<file path="src/rtl/rvx_gpio_irq.sv">
// GPIO peripheral: synchronised inputs, direct/atomic output control and
// sticky rise/fall edge interrupts, all behind a 32-byte register window.
module rvx_gpio_irq #(
   parameter int GPIO_WIDTH  = 32,
   parameter int SYNC_STAGES = 2
) (
   input  logic                  clock,
   input  logic                  reset_n,
   input  logic [4:0]            rw_address,
   output logic [31:0]           read_data,
   input  logic                  read_request,
   output logic                  read_response,
   input  logic [31:0]           write_data,
   input  logic [3:0]            write_strobe,
   input  logic                  write_request,
   output logic                  write_response,
   input  logic [GPIO_WIDTH-1:0] gpio_input,
   output logic [GPIO_WIDTH-1:0] gpio_output_enable,
   output logic [GPIO_WIDTH-1:0] gpio_output,
   output logic                  irq
);

   localparam logic [4:0] ADDR_INPUT    = 5'h00;
   localparam logic [4:0] ADDR_OE       = 5'h04;
   localparam logic [4:0] ADDR_OUTPUT   = 5'h08;
   localparam logic [4:0] ADDR_CLEAR    = 5'h0C;
   localparam logic [4:0] ADDR_SET      = 5'h10;
   localparam logic [4:0] ADDR_RISE_EN  = 5'h14;
   localparam logic [4:0] ADDR_FALL_EN  = 5'h18;
   localparam logic [4:0] ADDR_PENDING  = 5'h1C;
   localparam logic [2:0] WARM_INIT     = 3'(SYNC_STAGES + 1);

   logic [GPIO_WIDTH-1:0] sync_q [SYNC_STAGES];
   logic [GPIO_WIDTH-1:0] sync_d [SYNC_STAGES];
   logic [GPIO_WIDTH-1:0] prev_q, prev_d;
   logic [GPIO_WIDTH-1:0] oe_q, oe_d;
   logic [GPIO_WIDTH-1:0] out_q, out_d;
   logic [GPIO_WIDTH-1:0] rise_en_q, rise_en_d;
   logic [GPIO_WIDTH-1:0] fall_en_q, fall_en_d;
   logic [GPIO_WIDTH-1:0] pend_q, pend_d;
   logic [2:0]            warm_q, warm_d;
   logic                  irq_q, irq_d;
   logic [31:0]           read_data_q, read_data_d;
   logic                  read_response_q, read_response_d;
   logic                  write_response_q, write_response_d;

   logic [GPIO_WIDTH-1:0] sync_in;
   logic [GPIO_WIDTH-1:0] pin_value;
   logic [GPIO_WIDTH-1:0] wdata;
   logic [GPIO_WIDTH-1:0] w1c_mask;
   logic [GPIO_WIDTH-1:0] set_mask;
   logic                  write_ok;
   logic                  unused_wdata;

   assign unused_wdata = ^write_data;

   always_comb begin
      sync_in   = sync_q[SYNC_STAGES-1];
      sync_d[0] = gpio_input;
      for (int i = 1; i < SYNC_STAGES; i++) begin
         sync_d[i] = sync_q[i-1];
      end
      prev_d = sync_in;

      // Edges are ignored until the synchroniser and prev register have
      // been filled from the live pins, so pins high out of reset stay quiet.
      if (warm_q != 3'd0) begin
         warm_d   = warm_q - 3'd1;
         set_mask = '0;
      end else begin
         warm_d   = warm_q;
         set_mask = ((sync_in & ~prev_q) & rise_en_q) |
                    ((~sync_in & prev_q) & fall_en_q);
      end

      write_ok = write_request &&
                 (write_strobe == 4'b1111 || write_strobe == 4'b0011 ||
                  write_strobe == 4'b0001);
      wdata     = write_data[GPIO_WIDTH-1:0];
      oe_d      = oe_q;
      out_d     = out_q;
      rise_en_d = rise_en_q;
      fall_en_d = fall_en_q;
      w1c_mask  = '0;
      if (write_ok) begin
         case (rw_address)
            ADDR_OE:      oe_d      = wdata;
            ADDR_OUTPUT:  out_d     = wdata;
            ADDR_CLEAR:   out_d     = out_q & ~wdata;
            ADDR_SET:     out_d     = out_q | wdata;
            ADDR_RISE_EN: rise_en_d = wdata;
            ADDR_FALL_EN: fall_en_d = wdata;
            ADDR_PENDING: w1c_mask  = wdata;
            default:      ;
         endcase
      end
      pend_d = (pend_q & ~w1c_mask) | set_mask;
      irq_d  = |pend_q;

      pin_value   = (oe_q & out_q) | (~oe_q & sync_in);
      read_data_d = '0;
      if (read_request) begin
         case (rw_address)
            ADDR_INPUT:   read_data_d = 32'(pin_value);
            ADDR_OE:      read_data_d = 32'(oe_q);
            ADDR_OUTPUT:  read_data_d = 32'(out_q);
            ADDR_RISE_EN: read_data_d = 32'(rise_en_q);
            ADDR_FALL_EN: read_data_d = 32'(fall_en_q);
            ADDR_PENDING: read_data_d = 32'(pend_q);
            default:      read_data_d = '0;
         endcase
      end
      read_response_d  = read_request;
      write_response_d = write_request;
   end

   always_ff @(posedge clock) begin
      if (!reset_n) begin
         for (int i = 0; i < SYNC_STAGES; i++) begin
            sync_q[i] <= '0;
         end
         prev_q           <= '0;
         oe_q             <= '0;
         out_q            <= '0;
         rise_en_q        <= '0;
         fall_en_q        <= '0;
         pend_q           <= '0;
         warm_q           <= WARM_INIT;
         irq_q            <= 1'b0;
         read_data_q      <= '0;
         read_response_q  <= 1'b0;
         write_response_q <= 1'b0;
      end else begin
         sync_q           <= sync_d;
         prev_q           <= prev_d;
         oe_q             <= oe_d;
         out_q            <= out_d;
         rise_en_q        <= rise_en_d;
         fall_en_q        <= fall_en_d;
         pend_q           <= pend_d;
         warm_q           <= warm_d;
         irq_q            <= irq_d;
         read_data_q      <= read_data_d;
         read_response_q  <= read_response_d;
         write_response_q <= write_response_d;
      end
   end

   assign read_data          = read_data_q;
   assign read_response      = read_response_q;
   assign write_response     = write_response_q;
   assign gpio_output_enable = oe_q;
   assign gpio_output        = out_q;
   assign irq                = irq_q;

endmodule

</file>
<file path="config.mk">
export PLATFORM = ihp-sg13g2
export DESIGN_NAME = rvx_gpio_irq
export DESIGN_NICKNAME = d
export VERILOG_FILES = /design/src/rtl/rvx_gpio_irq.sv
export SDC_FILE = /design/constraint.sdc
export NUM_CORES = 1
export LEC_CHECK = 0
export ABC_AREA = 1
export BUFFER_PORTS_ARGS = -buffer_cell sg13g2_buf_2
export CORE_MARGIN = 20
export CORE_UTILIZATION = 32
export CTS_CLUSTER_DIAMETER = 120
export DETAILED_ROUTE_END_ITERATION = 12
export GPL_TIMING_DRIVEN = 0
export PLACE_DENSITY = 0.48
export SLEW_MARGIN = 10
export SYNTH_ARGS = -nofsm -noshare
export SYNTH_HDL_FRONTEND = slang
export SYNTH_SLANG_ARGS = --single-unit
export TNS_END_PERCENT = 50
</file>
<file path="constraint.sdc">
create_clock -name clock -period 3 [get_ports clock]
set_clock_uncertainty 0.15 [all_clocks]
set_input_delay 0.15 -clock clock [delete_from_list [all_inputs] [get_ports clock]]
set_output_delay 0.15 -clock clock [all_outputs]
set_load 0.01 [all_outputs]
</file>
# Word-level counts from Yosys, hierarchy flattened
# Index checks and enable logic that the tools add are counted.
totals:
  register_bits: 294
  elab_cells: 58
  output_inout_bits: 99
  inputBits: 77
op_classes:
  n_eq_ne: 10
  mux: 5
  addsub: 1
  bitwise: 17
  reduce_logical: 12
ops:
  columns: ["operator", "count"]
  rows:
  - ["32-bit bitwise AND", 8]
  - ["32-bit case mux with 6 select lines", 1]
  - ["32-bit inverter", 5]
  - ["32-bit bitwise OR", 4]
  - ["32-bit two-way mux", 3]
  - ["32-bit case mux with 3 select lines", 1]
  - ["32-bit OR reduction", 1]
  - ["5-bit equality test (second input constant)", 4]
  - ["5-bit by 4-bit equality test with 1-bit output (second input constant)", 2]
  - ["2-bit AND reduction", 5]
  - ["3-bit nonzero test", 2]
  - ["5-bit by 3-bit equality test with 1-bit output (second input constant)", 1]
  - ["5-bit zero test", 1]
  - ["4-bit by 1-bit equality test with 1-bit output (second input constant)", 1]
  - ["4-bit by 2-bit equality test with 1-bit output (second input constant)", 1]
  - ["4-bit equality test (second input constant)", 1]
  - ["3-bit by 1-bit subtractor with 3-bit output (second input constant)", 1]
  - ["1-bit logical OR", 2]
  - ["1-bit logical AND", 1]

# Logic depth before layout (Yosys ltp)
# Gate-level depths: netlist of run 1.
depth:
  ltp_word: 8
  mapped_depth: 11
  mapped_depth_nobuf: 9

# Worst setup path after synthesis of run 1
# Ideal clock, no wire load.
synth_path:
  path_type: "in2reg"
  startpoint: "input rw_address[0]"
  endpoint: "register rise_en_q[10]"
  required_ns: 2.728
  arrival_time_ns: 0.896
  path_stages: 10
  path_buffers: 4
  slack_ns: 1.832
  setup_time_ns: 0.122
  path_cell_list: "nor2_2 > nand3_1 > buf_4 > nor2_2 > buf_8 > nand2_2 > buf_8 > buf_8 > o21ai_1 > a21oi_1"
synth_via:
  elab_chain_len: 2
synth_rtl:
  columns: ["element", "line", "rtl"]
  rows:
  - ["start, declared", "9", "input logic [4:0] rw_address,"]
  - ["5-bit equality test", "86", "case (rw_address)"]
  - ["2-bit AND reduction (no line)", null, null]
  - ["end signal, assigned", "138", "rise_en_q <= rise_en_d;"]
  - ["end, declared", "38", "logic [GPIO_WIDTH-1:0] rise_en_q, rise_en_d;"]
# No other way between the ends.
# A chain may end at the register's enable or synchronous reset.

# Final worst setup path of run 1
layout_path:
  startpoint: "input rw_address[4]"
  endpoint: "register read_data_q[21], in the netlist read_data[21]"
layout_via:
  elab_chain_len: 2
  elab_cells_between_ends: 7
  classes_between: "eq/ne: 5; mux: 1; reduce/logical: 1"
layout_rtl:
  columns: ["element", "line", "rtl"]
  rows:
  - ["5-bit equality test, or another cell as far along", "103", "case (rw_address)"]
  - ["32-bit case mux with 6 select lines (*)", "103", null]
  - ["end signal, assigned", "143", "read_data_q <= read_data_d;"]
  - ["end, declared", "43", "logic [31:0] read_data_q, read_data_d;"]
# Every way passes the cells marked *; elsewhere a longest branch is shown, timed or not.

==> results of run 1 <==
-- flip-flops by register name (all words and copies together) (netlist names), 3 cells and up --
name and flops:
prev_q 32, prev_d 32, read_data 32, sync_d 32, fall_en_q 32, pend_q 32, rise_en_q 32, gpio_output_enable 32
gpio_output 32, warm_q 3
-- layout make-up --
type | count | area share, %
clock inverters | 1 | 0.0217
flip-flops and latches | 294 | 43.1
repair buffers | 334 | 9.98
inverters | 261 | 4.29
multi-input cells | 1012 | 26.1
plain buffers | 102 | 3.53
clock buffers | 49 | 6.65
tie cells | 294 | 6.38
-- worst paths after layout --
check | startpoint | to | slack [ps] | cells past startpoint
worst min-delay path | reset_n | read_response | 50 | 3
worst max register to register | warm_q[0] | pend_q[27] | 1420 | 5
worst max-delay path | rw_address[4] | read_data[21] | 670 | 14
worst min register to register | sync_d[19] | prev_d[19] | 100 | 2
-- stage by stage --
step           hold WS (ps)  power [mW]  worst slack, ps  cells  cell area, um^2
4_1_cts                8.46        9.48              777   2347            33400
3_3_place_gp           93.5        5.76             1320   2136            29400
6_report               52.6        9.46              666   2347            33400
5_1_grt                26.0        9.68              627   2347            33400
2_1_floorplan          83.1        5.61             1830   1963            27900
3_5_place_dp           93.6        5.79              447   2231            30100
-- tightest hold or removal path, stage by stage --
cell and delay (ps):
buf_1 160, nand2_1 70, inv_1 60
-- Yosys cell counts (16+ instances only) --
library cell / number / area (um^2)
buf_1: 38 / 276
nor2b_1: 39 / 354
a21oi_1: 231 / 2100
buf_4: 25 / 363
buf_2: 26 / 236
nand3_1: 47 / 426
nand2_1: 293 / 2130
nand3b_1: 32 / 406
a22oi_1: 16 / 174
inv_1: 257 / 1400
o21ai_1: 194 / 1760
nor2_1: 91 / 660
dfrbpq_1: 294 / 14400
nor3_1: 33 / 299
-- what timing repair did --
action,CTS,global route
hold buffers,66,0
endpoints found under the setup margin,0,0
hold endpoints to repair,173,0
-- cells by family after synthesis --
family / count (synthesis)
flip-flops: 294
AND/OR/NAND/NOR: 558
buffers and inverters: 363
other: 1
AO/OA/AOI/OAI: 454
-- metal layers --
| layer | share of wire, % | up-vias | wire, um | global-route usage, % |
|---|---|---|---|---|
| Metal4 | 4.1 | 15 | 3410 | 0.290 |
| Metal5 | 0.15 | - | 122 | 0 |
| Metal2 | 49 | 6009 | 40700 | 24.0 |
| Metal1 | - | 6678 | - | - |
| Metal3 | 47 | 431 | 38800 | 17.5 |
-- power groups by stage --
stage | combinational [mW] | clock [mW] | sequential, mW
floorplan | 0.166 | 0 | 5.44
global placement | 0.316 | 0 | 5.45
detailed placement | 0.343 | 0 | 5.45
CTS | 0.399 | 3.67 | 5.41
global route | 0.448 | 3.83 | 5.41
finish | 0.404 | 3.65 | 5.41
==> results.md, run 1 <==
- The run finished with clean final reports.
- For the worst setup path, the data required time is 2970 ps.
- The post-route antenna net violation count is 0.
- By area, the combinational part of the netlist is dominated by simple AND/OR/NAND/NOR gates.
- Walking the worst path, the cells encountered are buf_8 > buf_1 > inv_2 > buf_4 > buf_1 > nand4_1 > buf_4 > buf_1 > buf_4 > buf_1 > nor2_1 > nor3_1 > nor2b_1 > nor2_1.
- The main flop type after synthesis is dfrbpq_1.
- The critical path's top delay family is buffers and inverters.
- The type of the setup path with the least slack is in2reg.
- After routing, the total negative slack on setup checks comes to 0 ps.
- Of all nets on the critical path, the largest fanout is 8.
- The max-slew violation count is 0.
- The leakage power is 3010 nW.
- After detailed routing, the average wire length per cell comes to 35.3 um.
- The maximum frequency from static timing analysis is 428 MHz.
- Power spread over the standard cell area amounts to 283 mW/mm^2.
- Setup repair after global routing left no endpoint under its margin.
- In this run, synthesis produced a sequential element count of 294.
- The synthesized instance count is 1,670.
- Counting along the longest clock path gives a buffer depth of 3.
- The count of cells resized by post-cts repair is 0.
- During tapcell insertion the tool placed 0 well taps.
- For this block, the routed nets add up to 82,900 um of wire.
- The final hold violation count came to 0.
- The final standard cell utilization of the core is 42.2%.
- The critical path contains buffers and inverters numbering 9 combined.
- The max-slew headroom at the worst pin is 80.1%.
- The switching fraction of total power is 16.4%.
- Subtracting the final worst setup slack from the clock period gives 2330 ps.
- Synthesis instantiated 25 different standard cells from the library.
- Buffers added to address setup during post-CTS repair amount to 0.
- The register area is 0.0144 mm^2.
- The first detailed-routing pass ran for 5 iterations.
- The portion of synthesized area spent on multiplexers is 0%.
- The growth of design area from synthesis to finish is 29.9%.
- In the final layout, the multi-input gates occupy 0.00873 mm^2.
- The cell area after synthesis is 0.0258 mm^2.
- The horizontal extent of the die is 324 um.
- The number of warning messages in the yosys log is 1.
- The arrival time at the worst endpoint is 2300 ps.
- TritonCTS built the clock tree.
- The share of power burned in registers is 57.2%.
- The routability congestion estimate is 0.502.
- The detailed router finished its first iteration with 833 violations.
- The clock drives 294 sinks.
- The number of max-fanout violations in the final report is 0.
- Detailed routing inserted a total of 13,100 vias.
- The insertion delay of the later-clocked pin in the worst-skew pair is 280 ps.
- The cell repeated most along the worst path is buf_1.
- The library cells used most frequently in the layout, excluding fill and tap cells, are 294 x dfrbpq_1, 294 x tiehi, 293 x nand2_1.
- In this run the standard cell core region covers 0.0792 mm^2.
- The final clock period utilization by the worst path is 77.8%.
- The number of global-route vias before repair is 12,800.
- Combinational cells account for 4.3% of the total power.
- The setup violation total in the final timing report is 0.
- The detail-routed via count per cell is 5.60.
- The leftover overflow at the end of global routing is 0.
- The first global-routing pass estimated 114,000 um of wire.
- The sequential cell area fraction in the yosys report is 55.9%.
- The internal power is 7.90 mW.
- After synthesis, the mean cell area works out to 15.4 um^2.
- For this run, design rule violations remaining after detail routing come to 0.
- On the worst path, the slowest cell contributes a delay of 320 ps.
- At the pin with the least slew margin, the transition time is 499 ps.
- During I/O placement, the number of pins put on the boundary was 176.
- The area fraction in compound gates after synthesis is 16.3%.
- The worst-case IR drop observed on VDD is 7.76 mV.
- The register clock-pin slew on the reported worst setup and hold paths is 30 ps.
- Entering global routing, the biggest net connects 9 pins.
- Summed over all nets, the half-perimeter wirelength after detailed placement is 64,700 um.
- The proportion of power drawn by the clock network is 38.6%.
- The initial antenna violation count was 0.
- The clock root buffer is buf_16.
- The full die area is 0.105 mm^2.
- The worst setup path is launched from an input pin.
- Once the floorplan was initialized, standard cells occupied 32.5% of the core.
- Global routing consumed, over all layers together, 10.3% of the routing resources.
- Row generation in the floorplan step produced 74 rows.
- The filler cells instantiated in the layout total 5,015.
- For this run, the post-layout net count is 2,422.
- The y dimension of the die is 324 um.
- The category of the worst setup path capture point is a register.
- The slowest stage of the critical path is the buf_1 cell.
- The fraction of final layout cells sized beyond drive strength 1 is 12.8%.
- The classification of the worst-slack hold path is in2reg.
- For this design the total switching power over the nets is 1.55 mW.
- The CTS H-tree depth is 3.
- The synthesized netlist devotes 0% of its cell area to XOR and XNOR gates.
- After Yosys synthesis, and, or, nand and nor cells account for 17.6% of the synthesized area.
- In this run, CTS created clock tree buffers numbering 46.
- Port buffering added 173 buffers.
- The repair_antennas step left the layout with diodes totalling 0.
- The total of max-cap violations is 0.
Note: power is estimated with default switching activity, not from simulation.
==> run 2: changes to the inputs <==
--- a/config.mk
+++ b/config.mk
@@ -5,7 +5,7 @@
 export SDC_FILE = /design/constraint.sdc
 export NUM_CORES = 1
 export LEC_CHECK = 0
-export ABC_AREA = 1
+export ABC_AREA = 0
 export BUFFER_PORTS_ARGS = -buffer_cell sg13g2_buf_2
 export CORE_MARGIN = 20
 export CORE_UTILIZATION = 32
==> constraint.sdc (replaced) <==
create_clock -name clock -period 2.4 [get_ports clock]
set_clock_uncertainty 0.15 [all_clocks]
set_input_delay 0.12 -clock clock [delete_from_list [all_inputs] [get_ports clock]]
set_output_delay 0.12 -clock clock [all_outputs]
set_load 0.01 [all_outputs]
==> results.md, run 2 <==
- The total half-perimeter wirelength after legalization and detailed placement is 58,100 um (was 64,700 um).
- The area of the core is 0.0771 mm^2 (was 0.0792 mm^2).
- The top cell type by total area after synthesis is dfrbpq_1 (unchanged).
- The highest ir drop seen on vdd is 6.86 mV (was 7.76 mV).
- The CTS H-tree depth was 3 (unchanged).
- The clock root buffer was buf_16 (unchanged).
- The clock tree from TritonCTS is built (unchanged).
- The main flop type after synthesis was dfrbpq_1 (unchanged).
- The largest driver fanout on the critical path is 8 (unchanged).
- The worst hold slack across all endpoints is 102 ps (was 52.6 ps).
- The global-route wire length before repair came to 104,000 um (was 114,000 um).
- The total of max-cap violations came to 0 (unchanged).
- The number of design rule violations left after detail routing is 0 (unchanged).
- The final hold violation count is 0 (unchanged).
- The fraction of final layout cells sized beyond drive strength 1 came to 15.4% (was 12.8%).
- The final worst setup slack is 448 ps (was 666 ps).
- Commonest cells in the synthesized netlist: 294 x dfrbpq_1, 149 x o21ai_1, 143 x nand2_1, 92 x nand3_1, 80 x a21oi_1 (was 294 x dfrbpq_1, 293 x nand2_1, 257 x inv_1, 231 x a21oi_1, 194 x o21ai_1).
- The register area came to 0.0144 mm^2 (unchanged).
- The share of synthesized area spent on multiplexers came to 2.32% (was 0%).
- The portion of synthesized cell area occupied by the leading cell type came to 57.6% (was 55.9%).
- Status: finished, final reports clean (unchanged).
- The CTS buffer count is 46 (unchanged).
- Cells taking the most area after synthesis: dfrbpq_1 58%, o21ai_1 5.4%, nand2_1 4.1%, nand3_1 3.3%, a21oi_1 2.9% (was dfrbpq_1 56%, nand2_1 8.3%, a21oi_1 8.1%, o21ai_1 6.8%, inv_1 5.4%).
- The power after layout is 11.7 mW (was 9.46 mW).
- The buffer levels on the longest clock path came to 3 (unchanged).
- The arrival time at the worst endpoint is 1940 ps (was 2300 ps).
- The post-placement setup slack came to 316 ps (was 447 ps).
- The category of the worst setup path capture point was a register (unchanged).
- The count of distinct cell types in the synthesized netlist is 32 (was 25).
- The via total after detailed routing was 11,800 (was 13,100).
- The initial antenna violation count is 1 (was 0).
- The max-slew headroom at the worst pin is 78.0% (was 80.1%).
- The type of the setup path with the least slack is in2reg (unchanged).
- The growth of design area from synthesis to finish is 30.6% (was 29.9%).
- Critical Path, Cell by Cell: dlygate4sd3_1 > buf_2 > nand2_1 > a21oi_2 > and3_1 > buf_8 > buf_1 > buf_4 > buf_1 > nand2b_1 > a21oi_1 (was buf_8 > buf_1 > inv_2 > buf_4 > buf_1 > nand4_1 > buf_4 > buf_1 > buf_4 > buf_1 > nor2_1 > nor3_1 > nor2b_1 > nor2_1).
- The number of cell rows is 73 (was 74).
- The maximum frequency from static timing analysis is 512 MHz.
- The wire length after detailed routing is 74,400 um (was 82,900 um).
- The post-route antenna net violation count is 0 (unchanged).
- The most instantiated library cell after synthesis was dfrbpq_1 (unchanged).
- The net count reported at finish came to 2,132 (was 2,422).
- The full die area is 0.102 mm^2 (was 0.105 mm^2).
- The classification of the worst-slack hold path is in2reg (unchanged).
- The routability congestion estimate was 0.513 (was 0.502).
- The cell repeated most along the worst path is buf_1 (unchanged).
- The count of cells resized by post-cts repair is 0 (unchanged).
- The area of placed instances is 0.0293 mm^2 (was 0.0301 mm^2).
- The insertion delay of the later-clocked pin in the worst-skew pair came to 270 ps (was 280 ps).
- The pin count of the biggest net entering global routing came to 9 (unchanged).
- The y dimension of the die is 320 um (was 324 um).
- The detail-routed via count per cell is 5.75 (was 5.60).
- Setup repair after global routing missed its margin: false (unchanged).
- The sequential cell area fraction in the yosys report is 57.6% (was 55.9%).
- The number of global-route vias before repair is 12,000 (was 12,800).
- The number of max-fanout violations in the final report is 0 (unchanged).
- The number of DRC violations after detailed-routing iteration 0 is 608 (was 833).
- The count of clock tree sinks is 294 (unchanged).
- The cell area after synthesis is 0.0250 mm^2 (was 0.0258 mm^2).
- The setup violation total in the final timing report is 0 (unchanged).
- The initial core utilization is 32.5% (about the same).
- The standard cell with the maximum stage delay on the critical path is dlygate4sd3_1 (was buf_1).
- The largest incremental delay on the critical path is 350 ps (was 320 ps).
- The antenna cell count is 0 (unchanged).
- The tap cell instance count is 0 (unchanged).
- The synthesized instance count is 1,386 (was 1,670).
- Most frequent cells in the layout: 294 x dfrbpq_1, 294 x tiehi, 188 x buf_2 (was 294 x dfrbpq_1, 294 x tiehi, 293 x nand2_1).
- The register clock-pin slew on the reported worst setup and hold paths is 30 ps (about the same).
- The number of hold-repair buffers added at the cts stage is 67 (was 66).
- The final clock period utilization by the worst path is 81.3%.
- The power per cell area came to 359 mW/mm^2 (was 283 mW/mm^2).
- The setup TNS is 0 ps (unchanged).
- The dominant combinational cell family by area after synthesis is simple AND/OR/NAND/NOR gates (unchanged).
- The number of warning messages in the yosys log is 1 (unchanged).
- The required time reported for the critical path endpoint was 2390 ps (was 2970 ps).
- The area fraction in compound gates after synthesis is 16.7% (was 16.3%).
- The max-slew violation count is 0 (unchanged).
- The number of fill cells is 4,763 (was 5,015).
- The number of iterations in the first detailed-routing pass came to 5 (unchanged).
- The multi-input combinational cell area is 0.00908 mm^2 (was 0.00873 mm^2).
- The worst path needs 1950 ps of the cycle, external delays included.
- The summed area of non-filler cells in the final layout is 0.0327 mm^2 (was 0.0334 mm^2).
- The leakage power was 2950 nW (was 3010 nW).
- The transition at the pin with the smallest max-transition slack is 550 ps (was 499 ps).
- The overall routing resource usage was 9.41% (was 10.3%).
- The average footprint of a synthesized cell is 18.1 um^2 (was 15.4 um^2).
- The wire length per cell after detailed routing is 36.2 um (was 35.3 um).
- The launching element type of the critical path is an input pin (unchanged).
- The horizontal extent of the die is 320 um (was 324 um).
- The leftover overflow at the end of global routing was 0 (unchanged).
- The post-CTS setup buffer count is 0 (unchanged).
- The I/O pin count came to 176 (unchanged).
- The XOR/XNOR share of the synthesized area is 0.0580% (was 0%).
- The number of synthesized register bits is 294 (unchanged).
- The quantity of I/O buffers inserted on ports is 169 (was 173).
- The simple logic cell fraction of the synthesized area is 17.2% (was 17.6%).
==> run 2: cell count changes after synthesis, sizes merged, moves of 45 or more <==
| cell | change |
|---|---|
| o21ai | -45 |
| and2 | +77 |
| nand3 | +45 |
| nand2 | -153 |
| a21oi | -110 |
| inv | -200 |
==> run 2: area by class of cell <==
class	count	share of cell area, %
Sequential cell	294	44.1
Tie cell	294	6.53
Multi-Input combinational cell	924	27.8
Clock buffer	49	6.80
Inverter	61	1.02
Clock inverter	1	0.0222
Buffer	106	3.68
Timing Repair Buffer	328	10.1
==> run 2: power breakdown <==
| group | internal (mW) | total, mW | switching, mW |
|---|---|---|---|
| Combinational | 0.175 | 0.470 | 0.295 |
| Clock | 2.97 | 4.53 | 1.55 |
| Sequential | 6.71 | 6.74 | 0.0248 |
| Total | 9.86 | 11.7 | 1.87 |
==> run 2: cell families after synthesis <==
group	after synthesis
AO/OA/AOI/OAI	392
other	1
multiplexers	32
AND/OR/NAND/NOR	499
XOR/XNOR	1
flip-flops	294
buffers and inverters	167
==> run 2: worst max-delay path: cells and delay by family <==
family	cells	cell delay [ps]
buffers and inverters	6	1210
AOI/OAI and AO/OA	2	230
and+or+nand+nor	3	380
==> run 2: final timing paths <==
kind	from	end	slack, ps	cells after the start
worst max-delay path	write_request	rise_en_q[22]	450	11
worst max register to register	warm_q[0]	pend_q[6]	920	4
worst min-delay path	rw_address[0]	gpio_output[0]	100	4
worst min register to register	sync_d[24]	prev_d[24]	110	1
==> run 2: per-layer routing <==
metal	track usage, %	vias up	wire (um)
Metal1	-	6085	-
Metal2	21.6	5442	36300
Metal3	16.2	293	35600
Metal4	0.388	8	2470
Metal5	0	-	47
==> run 2: through the flow <==
step / util (%) / instances
3_5_place_dp: 38.1 / 1940
3_3_place_gp: 37.2 / 1848
2_1_floorplan: - / 1679
5_1_grt: 42.4 / 2057
4_1_cts: 42.4 / 2057
6_report: 42.4 / 2057
